===== config.mk =====
export PLATFORM = ihp-sg13g2
export DESIGN_NAME = regfile_write_port
export DESIGN_NICKNAME = d
export VERILOG_FILES = /design/src/rtl/regfile_write_port.sv
export SDC_FILE = /design/constraint.sdc
export NUM_CORES = 1
export LEC_CHECK = 0
export CAP_MARGIN = 20
export CORE_ASPECT_RATIO = 0.75
export CORE_UTILIZATION = 40
export DETAILED_ROUTE_END_ITERATION = 10
export DONT_BUFFER_PORTS = 1
export PLACE_DENSITY_LB_ADDON = 0.3
export SYNTH_ARGS = -nofsm -noshare
export SYNTH_HDL_FRONTEND = slang
export SYNTH_SLANG_ARGS = --single-unit

===== constraint.sdc =====
create_clock -name clk -period 3.31 [get_ports clk]
set_input_delay 0.662 -clock clk [delete_from_list [all_inputs] [get_ports clk]]
set_output_delay 0.662 -clock clk [all_outputs]
set_load 0.1 [all_outputs]

===== src/rtl/regfile_write_port.sv =====
// Write side of the 16 x 8-bit register bank.
// Requests are buffered in a small in-order FIFO and committed one per cycle
// into the bank. Register 0 reads as zero and is never written.
// A pending bitmap marks every register with a buffered write, so readers
// can detect read-after-write hazards.
//
// Handshake: a request transfers on a rising edge where wr_valid and wr_ready
// are both high. wr_ready is derived only from buffer occupancy (never from
// wr_valid). Once wr_valid is raised, the producer holds wr_valid, wa and wd
// stable until the transfer happens.
module regfile_write_port #(
  parameter int DEPTH = 2,
  parameter int CNT_W = 8
) (
  input  logic             clk,
  input  logic             rst_n,
  input  logic             wr_valid,
  output logic             wr_ready,
  input  logic [3:0]       wa,
  input  logic [7:0]       wd,
  input  logic             commit_en,
  input  logic             clr,
  output logic [127:0]     regOut,
  output logic [15:0]      pending,
  output logic [CNT_W-1:0] commit_cnt
);

  localparam int PTR_W = $clog2(DEPTH);

  // The extra MSB on each pointer tells full apart from empty.
  logic [PTR_W:0]   wrPtr;
  logic [PTR_W:0]   rdPtr;
  logic [PTR_W:0]   occupancy;
  logic [3:0]       addrMem [DEPTH];
  logic [7:0]       dataMem [DEPTH];
  logic [7:0]       bank [1:15];
  logic [CNT_W-1:0] commitCnt;
  logic             full;
  logic             empty;
  logic             push;
  logic             pop;
  logic [3:0]       headAddr;
  logic [7:0]       headData;
  logic [PTR_W-1:0] pendSlot;
  logic [15:0]      pendVec;

  assign full      = (wrPtr[PTR_W] != rdPtr[PTR_W]) &&
                     (wrPtr[PTR_W-1:0] == rdPtr[PTR_W-1:0]);
  assign empty     = (wrPtr == rdPtr);
  assign occupancy = wrPtr - rdPtr;
  assign wr_ready  = !full;

  // clr drops any push or pop presented in the same cycle.
  assign push      = wr_valid && !full && !clr;
  assign pop       = commit_en && !empty && !clr;
  assign headAddr  = addrMem[rdPtr[PTR_W-1:0]];
  assign headData  = dataMem[rdPtr[PTR_W-1:0]];

  // Pending bitmap: one-hot OR of the addresses of all live buffer entries.
  always_comb begin
    pendVec  = '0;
    pendSlot = '0;
    for (int k = 0; k < DEPTH; k++) begin
      pendSlot = rdPtr[PTR_W-1:0] + PTR_W'(k);
      if ((PTR_W + 1)'(k) < occupancy) begin
        pendVec[addrMem[pendSlot]] = 1'b1;
      end
    end
    // Register 0 can never be the target of a real write.
    pendVec[0] = 1'b0;
  end

  assign pending = pendVec;

  // Buffer payload storage; contents are only meaningful between the pointers.
  always_ff @(posedge clk) begin
    if (push) begin
      addrMem[wrPtr[PTR_W-1:0]] <= wa;
      dataMem[wrPtr[PTR_W-1:0]] <= wd;
    end
  end

  // Pointers, bank and commit counter; a head addressed to 0 is popped and discarded.
  always_ff @(posedge clk or negedge rst_n) begin
    if (!rst_n) begin
      wrPtr     <= '0;
      rdPtr     <= '0;
      commitCnt <= '0;
      for (int r = 1; r < 16; r++) begin
        bank[r] <= 8'h00;
      end
    end else if (clr) begin
      wrPtr     <= '0;
      rdPtr     <= '0;
      commitCnt <= '0;
      for (int r = 1; r < 16; r++) begin
        bank[r] <= 8'h00;
      end
    end else begin
      if (push) begin
        wrPtr <= wrPtr + 1'b1;
      end
      if (pop) begin
        rdPtr <= rdPtr + 1'b1;
        if (headAddr != 4'd0) begin
          commitCnt <= commitCnt + CNT_W'(1);
        end
        for (int r = 1; r < 16; r++) begin
          if (headAddr == 4'(r)) begin
            bank[r] <= headData;
          end
        end
      end
    end
  end

  assign commit_cnt = commitCnt;

  // Flatten the bank; register 0 is constant zero.
  assign regOut[7:0] = 8'h00;
  for (genvar g = 1; g < 16; g++) begin : g_flat
    assign regOut[8*g +: 8] = bank[g];
  end

endmodule


==> impl_metrics.csv, run 1 <==
group,metric,value,unit
yosys,syn_area_per_cell,20.31,µm²
detailed_routing,drt_first_pass_iters,4,
setup_path,cp.required,2650,ps
detailed_routing,vias,4941,
timing,tightest_slew,610.3,ps
final_layout,final_cell_mix,"dfrbpq_1, mux2_1, nor2b_1",
timing,fanout_violations,1,
die,fp-row-count,42,
clock_tree,clkTransAtPathRegs,30,ps
setup_path,crit_path_start_kind,"register",
timing,fin_crit_sh,81.18,%
global_routing,overflow,0,
place,dp_hpwl,20890,µm
detailed_routing,antenna_left,0,
setup_path,worst-path-max-fanout,8,
clock_tree,clock_latency,370,ps
yosys,synth-seq-area-share,55.57,%
hold_path,min_path_type,"register to register",
detailed_routing,wl_per_cell,41.50,µm
timing,min_period,2687,ps
timing,relSlewSlack,75.66,%
die,die-area,48720,µm²
setup_path,slowest_delay,370,ps
clock_tree,cts_max_level,5,
die,n_tap_cell,0,
setup_path,path_class,"register to output port",
timing,max_freq,372.2,MHz
timing,setup_tns,0,ps
final_layout,drive_above_1_share,8.264,%
timing,finalHoldViolations,0,
detailed_routing,finalWirelength,30130,µm
yosys,syn_inst,677,
power_and_ir_drop,total_leakage_power,1276,nW
job,cap_violations,0,
setup_path,critical_path.cell_chain,"xnor2_1 -> xnor2_1 -> o21ai_1 -> nand2_1 -> o21ai_1 -> buf_1",
power_and_ir_drop,power.total,0.006514,W
clock_tree,cts-buffers-inserted,49,
detailed_routing,drc_errors,0,
yosys,ys_warn_count,1,
die,initial_core_util,40.56,%
clock_tree,cts_setup_buffers,0,
clock_tree,cts_tree,"built",
power_and_ir_drop,p_per_area,429.8,nW/µm²
timing,rsz0062_at_grt,"false",
yosys,synth_cell_types,35,
die,die_h,195.6,µm
status,status,"finished, violations left",
detailed_routing,drt_iter0_drc,296,
setup_path,cp.buffers_inverters,1,
timing,skew,11.27,ps
final_layout,nets,741,
die,die_w,249.1,µm
detailed_routing,viasPerCell,6.806,
yosys,synth_seq_cells,156,
final_layout,syn_to_final_growth,10.18,%
timing,finalSetupViolCount,0,
power_and_ir_drop,vdd_drop_max,7583,µV
yosys,syn_area,13750,µm²
setup_path,critPathTopFamily,"XOR/XNOR gates",
clock_tree,cts_resized,0,
clock_tree,clock-root-buffer,"buf_8",
setup_path,slowest_stage,"buf_1",
global_routing,grt_use_total,8.153,%
place,gp_congestion,0.5168,
clock_tree,hold_buffers,0,
timing,slew_violations,0,
final_layout,final_common_cell,"dfrbpq_1",
die,core_area,33910,µm²
status,failed_checks,"fanout limit",
global_routing,antenna_found_initial,0,
place,io_buffers,0,
die,io_pins,170,
final_layout,diodes,0,
global_routing,grt_pass1_vias,5216,
clock_tree,cts_sinks,156,
global_routing,grt_pass1_wl,44240,µm
global_routing,grt_max_degree,143,
setup_path,crit_arrival,2020,ps
setup_path,worst_setup_path_end_kind,"output port",
clock_tree,clock_path_buffers,3,
==> synth_stat cells <==
library cell  count  area [µm²]
nand2_1          40       290.3
a21oi_2           3       43.55
xor2_1            2       29.03
nor3_1            2       18.14
buf_1            43       312.1
buf_4             4       58.06
nand3b_1          3       38.10
and4_1            1       14.52
nand2b_1         11       99.79
or3_2             1       14.52
a21oi_1          13       117.9
o21ai_1          24       217.7
nand3_1           7       63.50
buf_2            19       172.4
and3_1            1       12.70
dfrbpq_1        156        7642
mux2_2            3       59.88
a221oi_1          3       43.55
nor2b_1         123        1116
or3_1             2       25.40
mux2_1          147        2667
nand2_2           1       10.89
xnor2_1          11       159.7
tiehi             1       7.258
inv_1             5       27.22
a21o_1            6       76.20
inv_2             1       7.258
buf_8             2       47.17
or2_1            11       99.79
nor2_1           22       159.7
a22oi_1           2       21.70
nor3_2            2       32.66
and2_1            2       18.14
tielo             1       7.258
nand4_1           2       21.77
==> logic make-up after synthesis <==
logic type                Yosys count  synth area share (%)
and+or+nand+nor                   231                 14.80
DFF                               156                 55.57
muxes                             150                 19.83
buffers and inverters              74                 4.538
AOI/OAI and AO/OA                  51                 3.786
xor gates and xnor gates           13                 1.372
other                               2                0.1055
==> registers in the layout, indices dropped and copies added, names as in the netlist <==
| name | count |
|---|---|
| commit_cnt | 8 |
| addrMem | 8 |
| wrPtr | 2 |
| regOut | 120 |
| rdPtr | 2 |
| dataMem | 16 |
==> report_power, final <==
part	switching, W	internal, W	total (W)
sequential	0.000385	0.00286	0.00324
clock	0.000659	0.00144	0.00210
combinational	0.000788	0.000385	0.00117
==> layer usage <==
metal | wire [µm] | track usage, % | vias to the layer above | share of wire (%)
Metal3 | 14420 | 14.00 | 88 | 48
Metal1 | - | - | 2431 | -
Metal4 | 337 | 0.06201 | 0 | 1.1
Metal5 | 0 | 0 | - | 0
Metal2 | 15380 | 18.98 | 2422 | 51
==> final timing paths <==
check	to	slack [ps]	startpoint	depth (start not counted)
hold / removal	dataMem[1][5]$_DFFE_PP_	320	dataMem[1][5]$_DFFE_PP_	1
max in group asynchronous	wrPtr[1]$_DFFE_PN0P_	2800	rst_n	0
min in group asynchronous	regOut[8]$_DFFE_PN0P_	410	rst_n	0
hold reg to reg	dataMem[1][5]$_DFFE_PP_	320	dataMem[1][5]$_DFFE_PP_	1
setup reg to reg	regOut[20]$_DFFE_PN0P_	1280	rdPtr[0]$_DFFE_PN0P_	7
setup / recovery	pending[8]	620	wrPtr[1]$_DFFE_PN0P_	6
==> per-stage QoR <==
| stage | cell area (µm²) | cells | utilization [%] | setup WS (ps) | hold WS (ps) |
|---|---|---|---|---|---|
| final | 15150 | 726 | 44.69 | 623.1 | 316.2 |
| after detailed placement | 13630 | 673 | 40.19 | 1056 | 311.1 |
| after floorplan | 13980 | 708 | - | 1020 | 299.0 |
| after CTS | 15150 | 726 | 44.69 | 645.8 | 318.2 |
| after global placement | 13630 | 673 | 40.19 | 1178 | 309.5 |
| after global routing | 15150 | 726 | 44.69 | 484.0 | 328.6 |
==> layout make-up <==
type	instances	area, µm²
fill	1909	18760
sequential	156	7642
multi-input combinational	445	5472
clock buffer	49	1504
timing repair buffer	33	239.5
tie	33	239.5
inverter	6	34.47
clock inverter	4	21.77
(Power assumes the default switching activity.)
==> run 2: changes to the inputs <==
--- a/config.mk
+++ b/config.mk
@@ -5,6 +5,7 @@
 export SDC_FILE = /design/constraint.sdc
 export NUM_CORES = 1
 export LEC_CHECK = 0
+export ABC_AREA = 1
 export CAP_MARGIN = 20
 export CORE_ASPECT_RATIO = 0.75
 export CORE_UTILIZATION = 40
==> constraint.sdc (replaced) <==
create_clock -name clk -period 2.8 [get_ports clk]
set_input_delay 0.56 -clock clk [delete_from_list [all_inputs] [get_ports clk]]
set_output_delay 0.56 -clock clk [all_outputs]
set_load 0.1 [all_outputs]
==> impl_metrics.csv, run 2 <==
group,metric,value,unit
status,status,"finished, violations left",
status,failed_checks,"fanout limit",
final_layout,final_common_cell,"nand2_1",
detailed_routing,drc_errors,0,
timing,skew,8.917,ps
yosys,yosys.area.top_type_share,57.88,%
detailed_routing,antenna_left,0,
final_layout,largest_reg_flops,120,
global_routing,grt_pass1_wl,41320,µm
clock_tree,clock-root-buffer,"buf_8",
die,die_w,244.8,µm
timing,setup_ws,361.5,ps
yosys,ys_warn_count,1,
final_layout,final_cells,939,
timing,setup_tns,0,ps
timing,max_freq,410.1,MHz
global_routing,grt_pass1_vias,5636,
clock_tree,cts_resized,0,
die,io_pins,170,
power_and_ir_drop,total_leakage_power,1188,nW
die,die_h,192.3,µm
final_layout,nets,954,
clock_tree,clkTransAtPathRegs,30,ps
timing,finalSetupViolCount,0,
die,core_area,32430,µm²
clock_tree,cts_max_level,5,
final_layout,drive_above_1_share,8.839,%
power_and_ir_drop,p_switching,0.002816,W
power_and_ir_drop,p_clk_share,29.4,%
power_and_ir_drop,switching_share,33.47,%
clock_tree,cts_sinks,156,
detailed_routing,wl_metal3,13790,µm
place,place_area,13230,µm²
final_layout,diodes,0,
timing,rsz0062_at_grt,"false",
detailed_routing,wl_metal2,13860,µm
power_and_ir_drop,vdd_drop_max,15890,µV
global_routing,grt_max_degree,133,
global_routing,antenna_found_initial,0,
clock_tree,clock_latency,370,ps
place,gp_congestion,0.5264,
detailed_routing,finalWirelength,27890,µm
yosys,yosys_most_used_dff,"dfrbpq_1",
die,die-area,47080,µm²
yosys,synth_area_leaders,"dfrbpq_1, o21ai_1, nand2_1",
timing,tightest_slew,537.8,ps
yosys,synth_seq_cells,156,
power_and_ir_drop,intPower,0.005596,W
yosys,syn_inst,837,
setup_path,worst-path-max-fanout,7,
place,dp_hpwl,20640,µm
clock_tree,cts_setup_buffers,0,
yosys,syn_area,13200,µm²
detailed_routing,drt_iter0_drc,292,
die,n_tap_cell,0,
hold_path,min_path_type,"primary input to register",
detailed_routing,vias,5443,
job,cap_violations,0,
die,initial_core_util,40.71,%
die,fp-row-count,41,
setup_path,crit_arrival,1880,ps
timing,fin_crit_sh,87.09,%
setup_path,crit_path_start_kind,"register",
global_routing,overflow,0,
place,io_buffers,0,
clock_tree,cts-buffers-inserted,49,
power_and_ir_drop,power_frac_comb,10.9,%
yosys,synthTopCellsByCount,"nand2_1, o21ai_1, dfrbpq_1, inv_1, nor2_1",
detailed_routing,viasPerCell,5.797,
timing,slew_violations,0,
power_and_ir_drop,p_per_area,570.3,nW/µm²
detailed_routing,dr_wl_metal4,197,µm
detailed_routing,drt_first_pass_iters,4,
yosys,synth_top_cell_by_area,"dfrbpq_1",
final_layout,design_area,14750,µm²
detailed_routing,wl_per_cell,29.70,µm
yosys,synth-seq-area-share,57.88,%
clock_tree,hold_buffers,0,
timing,min_period,2438,ps
final_layout,syn_to_final_growth,11.74,%
timing,fanout_violations,1,
final_layout,fin_util,45.49,%
clock_tree,cts_tree,"built",
timing,relSlewSlack,78.55,%
power_and_ir_drop,p_seq_share,59.7,%
yosys,yosysMostFrequentCell,"nand2_1",
clock_tree,clock_path_buffers,3,
final_layout,final_cell_mix,"nand2_1, o21ai_1, dfrbpq_1",
global_routing,grt_use_total,7.864,%
timing,finalHoldViolations,0,
setup_path,path_class,"register to output port",
yosys,syn_area_per_cell,15.77,µm²
setup_path,worst_setup_path_end_kind,"output port",
place,pre_cts_slack,778.5,ps
yosys,synth_cell_types,22,
place,placed_cells,886,
setup_path,cp.required,2240,ps
==> run 2: cells by family (layout without fill, tap and decap cells) <==
family	Yosys count	count (layout)	synth area share, %
XOR/XNOR	4	4	0.4397
AND/OR/NAND/NOR	284	284	16.82
AO/OA/AOI/OAI	189	189	13.15
buffers and inverters	202	273	11.60
other	2	33	0.1099
flip-flops	156	156	57.88
==> run 2: final timing paths <==
check                                         from                        end  slack (ps)  depth (start not counted)
min in group asynchronous                    rst_n     regOut[99]$_DFFE_PN0P_         300                          0
min                                            clr       rdPtr[0]$_DFFE_PN0P_         250                          1
max                           rdPtr[0]$_DFFE_PN0P_                pending[13]         360                          8
max in group asynchronous                    rst_n  commit_cnt[3]$_DFFE_PN0P_        2340                          0
min reg2reg                dataMem[1][3]$_DFFE_PP_    dataMem[1][3]$_DFFE_PP_         290                          2
max reg2reg                   rdPtr[0]$_DFFE_PN0P_    regOut[126]$_DFFE_PN0P_         840                         10
==> run 2: per-layer routing <==
| metal | vias up | global-route usage (%) | part of all wire (%) |
|---|---|---|---|
| Metal5 | - | 0.03737 | 0.15 |
| Metal4 | 4 | 0 | 0.71 |
| Metal3 | 53 | 14.08 | 49 |
| Metal2 | 2503 | 17.61 | 50 |
| Metal1 | 2883 | - | - |
==> run 2: power by group through the flow <==
stage | clock, W | combinational (W) | sequential [W]
final | 0.00247 | 0.000920 | 0.00502
after global routing | 0.00259 | 0.00104 | 0.00507
after CTS | 0.00249 | 0.000919 | 0.00504
after detailed placement | 0 | 0.000919 | 0.00506
after global placement | 0 | 0.000896 | 0.00507
after floorplan | 0 | 0.000754 | 0.00494
==> run 2: cell type report <==
type / count / area [µm²]
clock buffer: 49 / 1504
clock inverter: 4 / 21.77
fill: 1915 / 17680
inverter: 152 / 829.2
multi-input combinational: 477 / 4015
sequential: 156 / 7642
tie: 33 / 239.5
timing repair buffer: 68 / 500.8
==> run 2: worst max-delay path, cell delays in order, from the launching register on <==
cell and delay [ps]:
dfrbpq_1 240, buf_1 170, xnor2_1 160, nand2_2 90
buf_1 150, buf_1 160, nand2_1 80, o21ai_1 70
buf_1 380
==> run 2: through the flow <==
stage	hold WS [ps]	total power (W)
final	246.8	0.008413
after global routing	222.1	0.008701
after CTS	224.1	0.008453
after detailed placement	283.8	0.005977
after global placement	278.9	0.005961
after floorplan	267.5	0.005697
==> run 3: changes to the inputs <==
--- a/config.mk
+++ b/config.mk
@@ -8,7 +8,7 @@
 export ABC_AREA = 1
 export CAP_MARGIN = 20
 export CORE_ASPECT_RATIO = 0.75
-export CORE_UTILIZATION = 40
+export CORE_UTILIZATION = 25
 export DETAILED_ROUTE_END_ITERATION = 10
 export DONT_BUFFER_PORTS = 1
 export PLACE_DENSITY_LB_ADDON = 0.3
==> impl_metrics.csv, run 3 (synthesized netlist as in run 2, its figures left out) <==
group,metric,value,unit
status,status,"finished, violations left",
status,failed_checks,"fanout limit",
place,io_buffers,0,
clock_tree,cts_sinks,156,
global_routing,grt_use_total,5.923,%
global_routing,use_metal3,10.59,%
clock_tree,clock-root-buffer,"buf_8",
timing,fin_crit_sh,85.10,%
setup_path,r2r_slack,860,ps
setup_path,critPathLaunch,"rdPtr[0]$_DFFE_PN0P_",
detailed_routing,vias,5485,
timing,max_freq,419.7,MHz
clock_tree,hold_buffers,0,
die,core_area,52080,µm²
final_layout,final_cell_mix,"nand2_1, o21ai_1, dfrbpq_1",
clock_tree,cts_resized,0,
global_routing,busiest_layer,"Metal2",
setup_path,crit_path_start_kind,"register",
setup_path,reg2reg_to,"regOut[20]$_DFFE_PN0P_",
detailed_routing,viasPerCell,5.810,
final_layout,largest_reg_flops,120,
setup_path,worst-path-max-fanout,8,
global_routing,antenna_found_initial,0,
job,cap_violations,0,
global_routing,gr-usage-metal4,0.07902,%
place,pre_cts_slack,782.7,ps
timing,rsz0062_at_grt,"false",
final_layout,nets,959,
hold_path,min_path_type,"primary input to register",
timing,finalSetupViolCount,0,
place,placed_cells,891,
die,io_pins,170,
detailed_routing,finalWirelength,31600,µm
setup_path,cp.required,2240,ps
power_and_ir_drop,p_per_area,571.6,nW/µm²
global_routing,grt_max_degree,133,
global_routing,grt_pass1_vias,5662,
detailed_routing,drt_first_pass_iters,4,
place,gp_congestion,0.5114,
final_layout,final_cells,944,
setup_path,r2r_cells,10,
final_layout,diodes,0,
timing,finalHoldViolations,0,
place,dp_hpwl,23230,µm
die,initial_core_util,25.35,%
detailed_routing,drc_errors,0,
global_routing,overflow,0,
global_routing,grt_pass1_wl,45580,µm
clock_tree,cts_max_level,5,
clock_tree,clock_path_buffers,3,
power_and_ir_drop,vdd_drop_max,4979,µV
die,fp-row-count,52,
timing,skew,6.018,ps
setup_path,r2r_start,"rdPtr[0]$_DFFE_PN0P_",
timing,setup_tns,0,ps
die,die_w,300.4,µm
die,die-area,70290,µm²
power_and_ir_drop,power.total,0.008465,W
final_layout,drive_above_1_share,9.958,%
setup_path,crit_arrival,1820,ps
setup_path,path_class,"register to output port",
final_layout,final_common_cell,"nand2_1",
timing,slew_violations,0,
die,n_tap_cell,0,
clock_tree,clock_latency,370,ps
timing,tightest_slew,498.0,ps
setup_path,endpoint,"pending[15]",
timing,fanout_violations,1,
clock_tree,cts_setup_buffers,0,
power_and_ir_drop,total_leakage_power,2399,nW
detailed_routing,drt_iter0_drc,252,
clock_tree,clkTransAtPathRegs,30,ps
die,die_h,234.0,µm
detailed_routing,wl_per_cell,33.47,µm
detailed_routing,antenna_left,0,
final_layout,syn_to_final_growth,12.16,%
clock_tree,cts-buffers-inserted,49,
clock_tree,cts_tree,"built",
global_routing,use_metal2,13.23,%
setup_path,worst_setup_path_end_kind,"output port",
timing,setup_ws,417.2,ps
timing,relSlewSlack,80.14,%
timing,min_period,2383,ps
final_layout,fillCellCount,3529,
run 3: cell types whose count changed in the layout (fill, tap and decap cells not counted), sizes merged:
cell  delta
buf      +5
run 3: layout make-up:
| class | count | area [µm²] | area share, % |
|---|---|---|---|
| tie | 33 | 239.5 | 1.617 |
| clock buffer | 49 | 1504 | 10.16 |
| sequential | 156 | 7642 | 51.61 |
| clock inverter | 4 | 21.77 | 0.1470 |
| multi-input combinational | 477 | 4015 | 27.11 |
| inverter | 152 | 829.2 | 5.599 |
| timing repair buffer | 73 | 557.0 | 3.761 |
run 3: per-stage QoR:
stage          hold WS [ps]  area [µm²]  utilization (%)
3_5_place_dp          280.9       13280            25.51
2_1_floorplan         267.5       13430                -
4_1_cts               212.6       14810            28.44
5_1_grt               207.2       14810            28.44
3_3_place_gp          278.3       13280            25.51
6_report              245.7       14810            28.44
run 3: per-layer routing:
layer   vias to the layer above  share of wire [%]  wire length [µm]
Metal5                        -                  0                 0
Metal4                        0                1.1               356
Metal1                     2888                  -                 -
Metal3                       47                 49             15350
Metal2                     2550                 50             15890
run 3: power by group:
part	internal (W)	switching (W)	total (W)
Sequential	0.00365	0.00137	0.00502
Clock	0.00170	0.000792	0.00249
Combinational	0.000259	0.000694	0.000954
run 3: worst min-delay path by stage:
stage	depth (start not counted)	slack (ps)	to	from
floorplan	2	270	dataMem[1][3]$_DFFE_PP_	dataMem[1][3]$_DFFE_PP_
global placement	2	280	dataMem[1][3]$_DFFE_PP_	dataMem[1][3]$_DFFE_PP_
detailed placement	2	280	dataMem[1][3]$_DFFE_PP_	dataMem[1][3]$_DFFE_PP_
CTS	1	210	commit_cnt[0]$_DFFE_PN0P_	clr
global route	1	210	commit_cnt[0]$_DFFE_PN0P_	clr
finish	1	250	commit_cnt[0]$_DFFE_PN0P_	clr
run 3: worst max-delay path: stages, from the launching register on:
cell and delay [ps]:
dfrbpq_1 220, buf_1 170, buf_1 190, nand2_1 70
inv_1 40, a21oi_1 50, inv_1 70, nand3_1 210
o21ai_1 170, buf_2 260
